$ cat config.mk
export PLATFORM = asap7
export DESIGN_NAME = truth_table_sweeper
export DESIGN_NICKNAME = d
export VERILOG_FILES = /design/src/rtl/truth_table_sweeper.sv
export SDC_FILE = /design/constraint.sdc
export NUM_CORES = 1
export LEC_CHECK = 0
export BUFFER_PORTS_ARGS = -buffer_cell BUFx2_ASAP7_75t_R
export CAP_MARGIN = 20
export CORE_MARGIN = 0.5
export CORE_UTILIZATION = 62
export CORNER = BC
export CTS_BUF_LIST = BUFx16f_ASAP7_75t_R
export CTS_CLUSTER_DIAMETER = 25
export DETAILED_ROUTE_END_ITERATION = 10
export PLACE_DENSITY = 0.93
export SLEW_MARGIN = 30
export SYNTH_ARGS = -nofsm -noshare
export SYNTH_HDL_FRONTEND = slang
export SYNTH_SLANG_ARGS = --single-unit
$ cat constraint.sdc
# times in ps, capacitances in fF
create_clock -name clk -period 380 [get_ports clk]
set_clock_uncertainty 5 [all_clocks]
set_input_delay 95 -clock clk [delete_from_list [all_inputs] [get_ports clk]]
set_output_delay 95 -clock clk [all_outputs]
set_load 1 [all_outputs]
$ cat src/rtl/truth_table_sweeper.sv
// Drives a 4-input gate through all 16 vectors and assembles its truth table.
// Compares the measured table against an expected function latched at start.
module truth_table_sweeper #(
    parameter int unsigned SETTLE = 2
) (
    input  logic        clk,
    input  logic        rst_n,
    input  logic        i_start,
    input  logic [15:0] i_expected,
    output logic [3:0]  o_dut_in,
    input  logic        i_dut_out,
    output logic        o_busy,
    output logic        o_done,
    output logic        o_pass,
    output logic [15:0] o_table,
    output logic [4:0]  o_mismatch_count,
    output logic [3:0]  o_first_fail_idx
);

    typedef enum logic [1:0] {
        S_IDLE,
        S_DRIVE,
        S_SAMPLE,
        S_FIN
    } state_t;

    localparam logic [3:0] CNT_LAST = 4'(SETTLE - 1);

    state_t      r_state;
    logic [15:0] r_exp;
    logic [3:0]  r_idx;
    logic [3:0]  r_cnt;
    logic        r_busy;
    logic        r_done;
    logic        r_pass;
    logic [15:0] r_table;
    logic [4:0]  r_mis;
    logic [3:0]  r_ffi;

    logic        w_miss;
    logic [4:0]  w_mis_next;

    assign w_miss     = i_dut_out != r_exp[r_idx];
    assign w_mis_next = r_mis + {4'd0, w_miss};

    always_ff @(posedge clk or negedge rst_n) begin
        if (!rst_n) begin
            r_state <= S_IDLE;
            r_exp   <= '0;
            r_idx   <= '0;
            r_cnt   <= '0;
            r_busy  <= 1'b0;
            r_done  <= 1'b0;
            r_pass  <= 1'b0;
            r_table <= '0;
            r_mis   <= '0;
            r_ffi   <= '0;
        end else begin
            unique case (r_state)
                S_IDLE: begin
                    r_done <= 1'b0;
                    if (i_start) begin
                        r_exp   <= i_expected;
                        r_table <= '0;
                        r_mis   <= '0;
                        r_ffi   <= '0;
                        r_pass  <= 1'b0;
                        r_idx   <= '0;
                        r_cnt   <= '0;
                        r_busy  <= 1'b1;
                        r_state <= S_DRIVE;
                    end
                end
                S_DRIVE: begin
                    r_cnt <= r_cnt + 4'd1;
                    if (r_cnt == CNT_LAST) begin
                        r_state <= S_SAMPLE;
                    end
                end
                S_SAMPLE: begin
                    r_table[r_idx] <= i_dut_out;
                    r_mis          <= w_mis_next;
                    if (w_miss && r_mis == 5'd0) begin
                        r_ffi <= r_idx;
                    end
                    // pass must be visible alongside done, so use the next count
                    if (r_idx == 4'd15) begin
                        r_busy  <= 1'b0;
                        r_done  <= 1'b1;
                        r_pass  <= (w_mis_next == 5'd0);
                        r_state <= S_FIN;
                    end else begin
                        r_idx   <= r_idx + 4'd1;
                        r_cnt   <= '0;
                        r_state <= S_DRIVE;
                    end
                end
                S_FIN: begin
                    r_done  <= 1'b0;
                    r_idx   <= '0;
                    r_state <= S_IDLE;
                end
                default: begin
                    r_state <= S_IDLE;
                end
            endcase
        end
    end

    assign o_dut_in         = r_idx;
    assign o_busy           = r_busy;
    assign o_done           = r_done;
    assign o_pass           = r_pass;
    assign o_table          = r_table;
    assign o_mismatch_count = r_mis;
    assign o_first_fail_idx = r_ffi;

endmodule

==> summary.txt, run 1 <==
Routing
  • DR DRC count: 0
  • Total wire length: 793 microns
  • 1st-pass router iterations: 3
  • WL per Instance: 1.68 microns
  • Vias per cell: 6.68
  • Vias: 3153
  • First DRT Iteration DRCs: 103
  • Post-route ant nets: 0

Critical path
  • Critical Path AT: 185 ps
  • Critical path class: register to output port
  • Setup crit end kind: output port
  • Critical path peak fanout: 17
  • CP startpoint kind: register
  • Worst R2R Path Depth: 7
  • CP Data Required Time: 280 ps

Clocking
  • Htree depth: 2
  • Clock buffer depth: 2
  • CTS sink cnt: 54
  • TritonCTS Buffers: 5
  • Post-CTS Setup Inserts: 0
  • Clock Latency Late Sink: 33 ps
  • CTS Root Cell: BUFx16f
  • CTS tree: built
  • Post_cts resized: 0
  • Clock Pin Slew Worst Setup and Hold Paths: 11 ps
  • Hold Buf Count CTS: 0

Pwr
  • Logic pwr share: 0.404
  • PwrDens: 16300 nW/um^2
  • Final Total Pwr: 0.836 mW
  • Switching portion of total power: 0.384
  • Clk pwr share: 0.240
  • Internal: 0.515 mW
  • Leakage Power: 25.3 nW
  • Switching power: 0.321 mW
  • Reg power frac: 0.356
  • Worst VDD drop: 5.01 mV

STA
  • Final worst-path setup slack: 94.9 ps
  • Max Fclk: 3510 MHz
  • Setup TNS Final: 0 ps
  • Relative slew margins: 0.448
  • Final setup vio count: 0
  • Worst-margin pin slew: 177 ps
  • Crit path time final: 285 ps
  • Final slew viol count: 0
  • Tcrit/Tclk final: 0.750
  • Final Hold Vio Count: 0
  • RSZ-0062 raised after global routing: no

Placement
  • Global placer's final weighted congestion: 0.551
  • Detailed-placement wirelength estimate: 585 microns
  • # port buffers: 51
  • Place WS: 111 ps

GRT
  • Largest net degree at the start of global routing: 55
  • First-pass GRT wire length: 1340 microns
  • Gr busiest metal: M2
  • GR Util M2: 0.276
  • Overflow left after global routing: 0
  • M3 Use GR: 0.249
  • Gr usage total: 0.120
  • Vias in the first global route: 2910
  • M4 track demand over resource: 0.0305

Logic synthesis
  • Top_reg_cell synth: DFFASRHQNx1
  • Netlist Area Pre-Place: 43.3 sq um
  • Asr flop ratio synth: 1.00
  • Register area share after synthesis: 0.472
  • #FFs+latches synth: 54
  • Cell count after synthesis: 316
  • Synthesis Warnings: 1
  • Yosys cell types: 34
  • Avg Inst Size Synth: 0.137 sq um

Outcome
  • Status: finished, final reports clean

Run
  • Max cap viols: 0

Die
  • Die width: 9.36 microns
  • Die Ht: 9.36 microns
  • Starting density of the core: 0.643
  • I/O pins: 52
  • Die area: 87.6 sq um
  • Core region area: 67.4 sq um
  • Row cnt: 30

Final layout
  • Final #Nets: 431
  • Layout area overhead: 18.7%
  • Fillcell total: 328
  • Share of post-route cells with drive strength above 1: 0.274
  • Layout Utilization: 0.764
  • Reg area: 20.5 sq um
  • # diodes: 0
  • Area of the multi-input gates: 18.7 sq um

Worst hold path
  • Hold Crit Depth: 2
  • Hold Path Class: register to register
==> logic make-up after synthesis <==
logic type / synth area share
flip-flops: 0.472
XOR/XNOR: 0.00370
AND/OR/NAND/NOR: 0.238
AO/OA/AOI/OAI: 0.190
buffers and inverters: 0.0952
other: 0.00101
==> metal layers <==
layer  share of wire  wire length [microns]
M7                 0                      0
M5             0.026                     21
M2              0.33                    260
M3              0.53                    421
M4              0.11                     89
M6                 0                      0
==> state kept, by name, summed over array words and instances, names as in the netlist <==
register and cells:
o_dut_in 4, o_pass 1, r_state 2, o_busy 1, r_cnt 4, r_exp 16
o_table 16, o_first_fail_idx 4, o_done 1, o_mismatch_count 5
==> through the flow <==
| step | hold slack (ps) | std cells | area (sq um) |
|---|---|---|---|
| 2_1_floorplan | 41.1 | 369 | 45.7 |
| 3_3_place_gp | 41.3 | 464 | 49.7 |
| 3_5_place_dp | 41.7 | 464 | 49.7 |
| 4_1_cts | 42.2 | 472 | 51.4 |
| 5_1_grt | 45.1 | 472 | 51.4 |
| 6_report | 42.7 | 472 | 51.4 |
==> worst max-delay path: stages (launching register included) <==
cell and delay [ps]:
DFFASRHQNx1 82, BUFx3 38, INVx1 13, BUFx2 16
==> cells in the final DEF, fill, tap and decap left out, types with 2 or more instances in the layout <==
master,synthesis,routed
INVx1,53,54
DFFASRHQNx1,54,54
TIEHIx1,1,54
BUFx2,12,51
AO21x1,41,41
NAND2x1,18,18
AND2x2,16,16
AND3x1,15,15
NOR2x1,14,14
OAI21x1,12,12
OR3x1,12,12
OA211x2,9,9
OR2x2,8,8
NOR3x1,6,6
OA21x2,5,5
OR4x2,5,5
AND4x1,5,5
BUFx16f,0,5
INVx2,2,4
OR4x1,4,4
AO32x1,3,3
AOI21x1,2,2
OA33x2,2,2
AND5x1,2,2
AO22x1,2,2
==> area by class of cell <==
| class | instances | share of cell area |
|---|---|---|
| clock buffers | 5 | 0.0312 |
| clock inverters | 3 | 0.00312 |
| inverters | 55 | 0.0473 |
| multi-input cells | 188 | 0.364 |
| flip-flops and latches | 54 | 0.398 |
| well taps | 60 | 0.0340 |
| tie cells | 54 | 0.0459 |
| repair buffers | 53 | 0.0768 |
==> Yosys cell counts (2+ instances only) <==
master | count | area (sq um)
OR2x2 | 8 | 0.700
AND2x2 | 16 | 1.40
AO21x1 | 41 | 3.59
INVx2 | 2 | 0.117
OR4x1 | 4 | 0.408
OA21x2 | 5 | 0.510
BUFx6f | 2 | 0.292
OA33x2 | 2 | 0.292
NOR3x1 | 6 | 0.962
BUFx3 | 2 | 0.175
DFFASRHQNx1 | 54 | 20.5
OAI21x1 | 12 | 1.40
AND4x1 | 5 | 0.510
AND3x1 | 15 | 1.31
AO32x1 | 3 | 0.350
INVx1 | 53 | 2.32
NAND2x1 | 18 | 1.57
AOI21x1 | 2 | 0.233
OR4x2 | 5 | 0.583
AND5x1 | 2 | 0.233
AO22x1 | 2 | 0.262
BUFx2 | 12 | 0.875
OA211x2 | 9 | 1.05
NOR2x1 | 14 | 1.22
BUFx8 | 2 | 0.350
OR3x1 | 12 | 1.05
==> final timing paths <==
kind / from / endpoint / slack (ps)
setup / recovery: o_dut_in[1] / o_dut_in[1] / 95
hold / removal: o_table[15] / o_table[15] / 43
setup reg to reg: o_dut_in[1] / o_mismatch_count[2] / 105
hold reg to reg: o_table[15] / o_table[15] / 43
max in group asynchronous: rst_n / o_table[6] / 245
min in group asynchronous: rst_n / o_done / 89
==> power groups by stage <==
stage,Clock (mW),Combinational [mW],Sequential (mW)
detailed placement,0,0.333,0.300
floorplan,0,0.330,0.274
finish,0.201,0.338,0.298
global placement,0,0.328,0.299
CTS,0.201,0.336,0.298
global route,0.208,0.353,0.301
No activity file was read; power rests on OpenSTA's default activity.
==> run 2: changes to the inputs <==
--- a/config.mk
+++ b/config.mk
@@ -5,15 +5,16 @@
 export SDC_FILE = /design/constraint.sdc
 export NUM_CORES = 1
 export LEC_CHECK = 0
+export ABC_AREA = 1
 export BUFFER_PORTS_ARGS = -buffer_cell BUFx2_ASAP7_75t_R
 export CAP_MARGIN = 20
 export CORE_MARGIN = 0.5
-export CORE_UTILIZATION = 62
+export CORE_UTILIZATION = 58
 export CORNER = BC
 export CTS_BUF_LIST = BUFx16f_ASAP7_75t_R
 export CTS_CLUSTER_DIAMETER = 25
 export DETAILED_ROUTE_END_ITERATION = 10
-export PLACE_DENSITY = 0.93
+export PLACE_DENSITY = 0.88
 export SLEW_MARGIN = 30
 export SYNTH_ARGS = -nofsm -noshare
 export SYNTH_HDL_FRONTEND = slang
==> constraint.sdc (replaced) <==
# times in ps, capacitances in fF
create_clock -name clk -period 300 [get_ports clk]
set_clock_uncertainty 5 [all_clocks]
set_input_delay 75 -clock clk [delete_from_list [all_inputs] [get_ports clk]]
set_output_delay 75 -clock clk [all_outputs]
set_load 1 [all_outputs]
==> run 2 against run 1 <==
Flip-flop and latch count is the same. Highest routed layer unchanged. First-iteration DRC count shrank 50%. Register-to-register slack worse by 77 ps. Clock-buffer cell count did not move. Sequential power shrank 15%. Hold slack got worse by 7.6 ps. Core utilization fell by 6.0 points. Clock power increased by 26%. Sequential share of layout area is 3.6 points lower. Design area is 9.9% higher. Non-clock buffer count grew 4.
==> summary.txt, run 2 <==
Pwr
  • Switching power: 0.178 mW (-45%)
  • Internal: 0.440 mW (-15%)
  • PwrDens: 10900 nW/um^2 (-33%)
  • Worst VDD drop: 4.77 mV (-4.7%)
  • Switching portion of total power: 0.288 (-0.0957)
  • Leakage Power: 31.4 nW (+24%)
  • Reg power frac: 0.410 (+0.054)
  • Clk pwr share: 0.411 (+0.171)
  • Logic pwr share: 0.179 (-0.225)

Logic synthesis
  • Post-synth top cells: 61 x INVx1, 54 x DFFASRHQNx1, 49 x NOR2x1
  • Top_reg_cell synth: DFFASRHQNx1
  • Netlist Area Pre-Place: 48.0 sq um (+11%)
  • Avg Inst Size Synth: 0.136 sq um (-1.2%)
  • Asr flop ratio synth: 1.00 (unchanged)
  • Yosys cell types: 33 (-2.9%)
  • Synthesis Warnings: 1 (unchanged)
  • Register area share after synthesis: 0.427 (-0.0455)
  • Cell taking the most area after synthesis: DFFASRHQNx1
  • Most common cell in the synthesized netlist: INVx1
  • Synth area leaders: DFFASRHQNx1 43%, NOR2x1 8.9%, AO21x1 5.8%, AOI21x1 5.6%, INVx1 5.6%
  • #FFs+latches synth: 54 (unchanged)
  • Yosys top cell area share: 0.427 (-0.0455)
  • Cell count after synthesis: 354 (+12%)

Die
  • Row cnt: 33 (+10%)
  • Core region area: 80.4 sq um (+19%)
  • Die area: 102 sq um (+16%)
  • Die Ht: 10.1 microns (+7.8%)
  • I/O pins: 52 (unchanged)
  • Starting density of the core: 0.597 (-0.0465)
  • Die width: 10.1 microns (+7.8%)

STA
  • Crit path time final: 272 ps
  • Max Fclk: 3680 MHz
  • Relative slew margins: 0.426 (-0.0218)
  • Setup TNS Final: 0 ps (unchanged)
  • RSZ-0062 raised after global routing: no
  • Final setup vio count: 0 (unchanged)
  • Final Hold Vio Count: 0 (unchanged)
  • Tcrit/Tclk final: 0.907
  • Final slew viol count: 0 (unchanged)
  • Worst-margin pin slew: 184 ps (+6.96 ps)

Final layout
  • Most frequent cells in the layout: 62 x INVx1, 54 x DFFASRHQNx1, 54 x TIEHIx1
  • # diodes: 0 (unchanged)
  • Final #Nets: 476 (+10%)
  • Share of post-route cells with drive strength above 1: 0.221 (-0.0533)
  • Most common cell after layout, fill and taps aside: INVx1
  • Final Instance Area: 56.5 sq um (+9.9%)
  • Layout area overhead: 17.8%

Clocking
  • Htree depth: 2 (unchanged)
  • Clock Pin Slew Worst Setup and Hold Paths: 11 ps (about the same)
  • CTS Root Cell: BUFx16f
  • Post_cts resized: 0 (unchanged)
  • CTS sink cnt: 54 (unchanged)
  • Clock buffer depth: 2 (unchanged)
  • TritonCTS Buffers: 5 (unchanged)
  • Clock Latency Late Sink: 33 ps (about the same)
  • Post-CTS Setup Inserts: 0 (unchanged)
  • CTS tree: built
  • Hold Buf Count CTS: 0 (unchanged)

Run
  • Max cap viols: 0 (unchanged)

Routing
  • M3 wire len: 459 microns (+9.0%)
  • Vias per cell: 6.49 (-2.9%)
  • WL M4: 94 microns (+5.6%)
  • WL per Instance: 1.65 microns (-1.6%)
  • Post-route ant nets: 0 (unchanged)
  • M2 wire length: 291 microns (+12%)
  • Vias: 3392 (+7.6%)
  • DR DRC count: 0 (unchanged)
  • 1st-pass router iterations: 2 (-1)
  • First DRT Iteration DRCs: 52 (-50%)
  • Total wire length: 865 microns (+9.1%)

GRT
  • M4 track demand over resource: 0.0207 (-0.00980)
  • Largest net degree at the start of global routing: 55 (unchanged)
  • M3 Use GR: 0.239 (-0.00995)
  • Vias in the first global route: 3147 (+8.1%)
  • Overflow left after global routing: 0 (unchanged)
  • GR Util M2: 0.255 (-0.0212)
  • Gr usage total: 0.111 (-0.00937)
  • Gr busiest metal: M2
  • First-pass GRT wire length: 1430 microns (+6.8%)

Critical path
  • CP startpoint kind: register
  • Critical path class: register to register
  • CP Data Required Time: 314 ps (+34 ps)
  • Setup crit end kind: register
  • Critical Path AT: 286 ps (+101 ps)
  • Critical path peak fanout: 15 (-2)

Worst hold path
  • Hold Path Class: register to register

Placement
  • Detailed-placement wirelength estimate: 669 microns (+14%)
  • # port buffers: 51 (unchanged)
  • Placed cell area: 54.8 sq um (+10%)
  • Global placer's final weighted congestion: 0.583 (+5.8%)

Outcome
  • Status: finished, final reports clean
## run 2: power by group through the flow
stage / Sequential (mW) / Clock [mW] / Combinational (mW)
2_1_floorplan: 0.255 / 0 / 0.0766
3_3_place_gp: 0.257 / 0 / 0.109
3_5_place_dp: 0.257 / 0 / 0.110
4_1_cts: 0.253 / 0.257 / 0.111
5_1_grt: 0.254 / 0.265 / 0.116
6_report: 0.253 / 0.254 / 0.110
## run 2: path summary, 6_finish.rpt
| check | from | endpoint | slack (ps) | cells after the start |
|---|---|---|---|---|
| worst min-delay path | o_first_fail_idx[2] | o_first_fail_idx[2] | 35 | 1 |
| worst max-delay path | o_dut_in[0] | o_mismatch_count[4] | 28 | 12 |
| min in group asynchronous | rst_n | r_cnt[2] | 68 | 1 |
| worst min register to register | o_first_fail_idx[2] | o_first_fail_idx[2] | 35 | 1 |
| max in group asynchronous | rst_n | o_table[6] | 181 | 1 |
| worst max register to register | o_dut_in[0] | o_mismatch_count[4] | 28 | 12 |
## run 2: kinds of logic (layout without fill, tap and decap cells)
kind of cell	count (synthesis)	after routing	synth area share
AND/OR/NAND/NOR	115	115	0.240
AO/OA/AOI/OAI	97	97	0.217
buffers and inverters	83	133	0.101
XOR/XNOR	4	4	0.0137
flip-flops	54	54	0.427
other	1	54	0.000912
## run 2: metal layers
| layer | part of all wire | up-vias |
|---|---|---|
| M1 | - | 1282 |
| M2 | 0.34 | 1847 |
| M3 | 0.53 | 233 |
| M6 | 0 | 0 |
| M4 | 0.11 | 30 |
| M7 | 0 | - |
| M5 | 0.022 | 0 |
## run 2: area by class of cell
cell class,instances,area [sq um]
fill,420,23.8
multi-input combinational,216,22.6
sequential,54,20.5
timing repair buffer,57,4.24
inverter,68,3.15
tie,54,2.36
tap,66,1.92
clock buffer,5,1.60
clock inverter,3,0.160
## run 2: per-stage QoR
| step | cells | util | power, mW | worst slack, ps | hold slack [ps] |
|---|---|---|---|---|---|
| after floorplan | 407 | - | 0.331 | 54.2 | 33.1 |
| after global placement | 515 | 0.682 | 0.365 | 36.6 | 35.1 |
| after detailed placement | 515 | 0.682 | 0.368 | 31.6 | 34.9 |
| after CTS | 523 | 0.704 | 0.621 | 30.0 | 35.1 |
| after global routing | 523 | 0.704 | 0.635 | 20.3 | 37.3 |
| final | 523 | 0.704 | 0.618 | 28.0 | 35.1 |
## run 2: worst max-delay path, stage by stage (launching register included)
cell         delay [ps]
DFFASRHQNx1          42
BUFx3                32
INVx4                26
NAND2x1              10
AOI21x1              11
OAI21x1               9
NAND2x1              17
OAI21x1              14
NAND3x2              25
NOR3x2               18
NAND2x2              12
XOR2x2               22
OAI21x1               9
==> run 3: changes to the inputs <==
--- a/config.mk
+++ b/config.mk
@@ -9,12 +9,12 @@
 export BUFFER_PORTS_ARGS = -buffer_cell BUFx2_ASAP7_75t_R
 export CAP_MARGIN = 20
 export CORE_MARGIN = 0.5
-export CORE_UTILIZATION = 58
+export CORE_UTILIZATION = 63
 export CORNER = BC
 export CTS_BUF_LIST = BUFx16f_ASAP7_75t_R
 export CTS_CLUSTER_DIAMETER = 25
 export DETAILED_ROUTE_END_ITERATION = 10
-export PLACE_DENSITY = 0.88
+export PLACE_DENSITY = 0.94
 export SLEW_MARGIN = 30
 export SYNTH_ARGS = -nofsm -noshare
 export SYNTH_HDL_FRONTEND = slang
==> constraint.sdc (replaced) <==
# times in ps, capacitances in fF
create_clock -name clk -period 320 [get_ports clk]
set_clock_uncertainty 5 [all_clocks]
set_input_delay 80 -clock clk [delete_from_list [all_inputs] [get_ports clk]]
set_output_delay 80 -clock clk [all_outputs]
set_load 1 [all_outputs]
==> run 3 against run 2 <==
Hold slack gained 0.79 ps. Via count shrank 0.27%. Cell count fell by 0.57%. Flip-flop and latch count is the same. Fmax down 2.3%. Clock-buffer cell count stayed put.
==> summary.txt, run 3 (synthesis gave the netlist of run 2 again) <==
Routing
  • Total wire length: 849 microns (-1.8%)
  • WL per Instance: 1.63 microns (-1.3%)
  • Vias per cell: 6.51 (+0.31%)
  • DR DRC count: 0 (unchanged)
  • Post-route ant nets: 0 (unchanged)
  • First DRT Iteration DRCs: 70 (+35%)
  • 1st-pass router iterations: 2 (unchanged)
  • Vias: 3383 (-0.27%)

Final layout
  • Layout Utilization: 0.757 (+0.0531)
  • Final #Nets: 475 (-0.21%)
  • Layout area overhead: 17.8% (about the same)
  • Fillcell total: 390 (-7.1%)
  • Non-filler cells, final: 520 (-0.57%)
  • Most common cell after layout, fill and taps aside: INVx1
  • Most frequent cells in the layout: 62 x INVx1, 54 x DFFASRHQNx1, 54 x TIEHIx1
  • # diodes: 0 (unchanged)
  • Share of post-route cells with drive strength above 1: 0.219 (-0.00171)

Pwr
  • Leakage Power: 31.4 nW (about the same)
  • Worst VDD drop: 3.93 mV (-18%)
  • PwrDens: 10300 nW/um^2 (-5.7%)

Critical path
  • Worst path max stage delay: 63 ps (+21 ps)
  • Setup crit end kind: register
  • CP Data Required Time: 334 ps (+20 ps)
  • Critical Path AT: 292 ps (+6 ps)
  • Critical path class: register to register
  • Critical-path cell list: BUFx3 -> NOR2x1 -> INVx1 -> AOI21x1 -> OAI21x1 -> NAND2x1 -> OAI21x1 -> NAND3x2 -> NOR3x2 -> NAND2x2 -> XOR2x2 -> OAI21x1
  • CP startpoint kind: register
  • Critical path peak fanout: 7 (-8)
  • CP most frequent cell: OAI21x1
  • Critical path's slowest cell: DFFASRHQNx1

Worst hold path
  • Hold Path Class: register to register

Die
  • Core region area: 74.6 sq um (-7.1%)
  • Row cnt: 32 (-3.0%)
  • Die width: 9.73 microns (-3.7%)
  • Starting density of the core: 0.643 (+0.0456)
  • I/O pins: 52 (unchanged)
  • Die area: 94.6 sq um (-7.2%)
  • Die Ht: 9.73 microns (-3.7%)

Clocking
  • CTS tree: built
  • TritonCTS Buffers: 5 (unchanged)
  • CTS sink cnt: 54 (unchanged)
  • Hold Buf Count CTS: 0 (unchanged)
  • Htree depth: 2 (unchanged)
  • Post-CTS Setup Inserts: 0 (unchanged)
  • Post_cts resized: 0 (unchanged)
  • CTS Root Cell: BUFx16f
  • Clock buffer depth: 2 (unchanged)
  • Clock Pin Slew Worst Setup and Hold Paths: 10 ps (about the same)
  • Clock Latency Late Sink: 34 ps (about the same)

STA
  • Final Hold Vio Count: 0 (unchanged)
  • Crit path time final: 278 ps (+6.50 ps)
  • Final worst-path setup slack: 41.5 ps (+13.5 ps)
  • Max Fclk: 3590 MHz (-2.3%)
  • Setup TNS Final: 0 ps (unchanged)
  • Final slew viol count: 0 (unchanged)
  • RSZ-0062 raised after global routing: no
  • Tcrit/Tclk final: 0.870 (-0.0363)
  • Final hold slack: 35.9 ps (+0.793 ps)
  • Relative slew margins: 0.470 (+0.0436)
  • Worst-margin pin slew: 170 ps (-14.0 ps)
  • Final setup vio count: 0 (unchanged)

GRT
  • Vias in the first global route: 3141 (-0.19%)
  • Overflow left after global routing: 0 (unchanged)
  • Largest net degree at the start of global routing: 55 (unchanged)
  • First-pass GRT wire length: 1430 microns (+0.28%)
  • Gr usage total: 0.116 (+0.00508)

Outcome
  • Status: finished, final reports clean

Placement
  • Detailed-placement wirelength estimate: 642 microns (-4.1%)
  • # port buffers: 51 (unchanged)
  • Global placer's final weighted congestion: 0.552 (-5.3%)
  • Placed insts: 512 (-0.58%)
  • Place WS: 46.3 ps (+14.7 ps)

Run
  • Max cap viols: 0 (unchanged)
run 3: final cells by class:
type,instances,area (sq um),area share
Clock buffer,5,1.60,0.0284
Clock inverter,3,0.204,0.00361
Inverter,68,3.15,0.0558
Multi-Input combinational cell,216,22.6,0.400
Sequential cell,54,20.5,0.362
Tap cell,64,1.87,0.0330
Tie cell,54,2.36,0.0418
Timing Repair Buffer,56,4.21,0.0746
run 3: metrics by stage:
step,total power [mW],instance area [sq um]
finish,0.582,56.5
global route,0.597,56.5
CTS,0.584,56.5
detailed placement,0.344,54.7
global placement,0.341,54.7
floorplan,0.311,50.3
run 3: worst max-delay path, delay by kind of cell, from the launching register on:
| family | cells | cell delay (ps) |
|---|---|---|
| xor+xnor | 1 | 22 |
| compound gates | 4 | 44 |
| flops | 1 | 63 |
| simple gates | 5 | 88 |
| buf+inv | 2 | 40 |
run 3: path summary, 6_finish.rpt:
path / slack (ps) / depth (start not counted) / to / startpoint
min in group asynchronous: 78 / 1 / r_exp[3] / rst_n
min reg2reg: 36 / 1 / o_first_fail_idx[2] / o_first_fail_idx[2]
max: 42 / 12 / o_pass / o_dut_in[0]
max in group asynchronous: 201 / 1 / o_done / rst_n
min: 36 / 1 / o_first_fail_idx[2] / o_first_fail_idx[2]
max reg2reg: 42 / 12 / o_pass / o_dut_in[0]
run 3: layer usage:
metal / wire length, microns / GRT usage / vias up / part of all wire
M4: 83 / 0.0237 / 37 / 0.098
M1: - / - / 1281 / -
M7: 0 / 0 / - / 0
M3: 455 / 0.248 / 257 / 0.54
M2: 287 / 0.261 / 1808 / 0.34
M5: 21 / 0.0299 / 0 / 0.025
M6: 0 / 0 / 0 / 0
run 3: power by group:
part | total, mW | switching [mW] | internal (mW)
registers | 0.238 | 0.0174 | 0.220
clock network | 0.243 | 0.0960 | 0.147
logic | 0.102 | 0.0553 | 0.0469
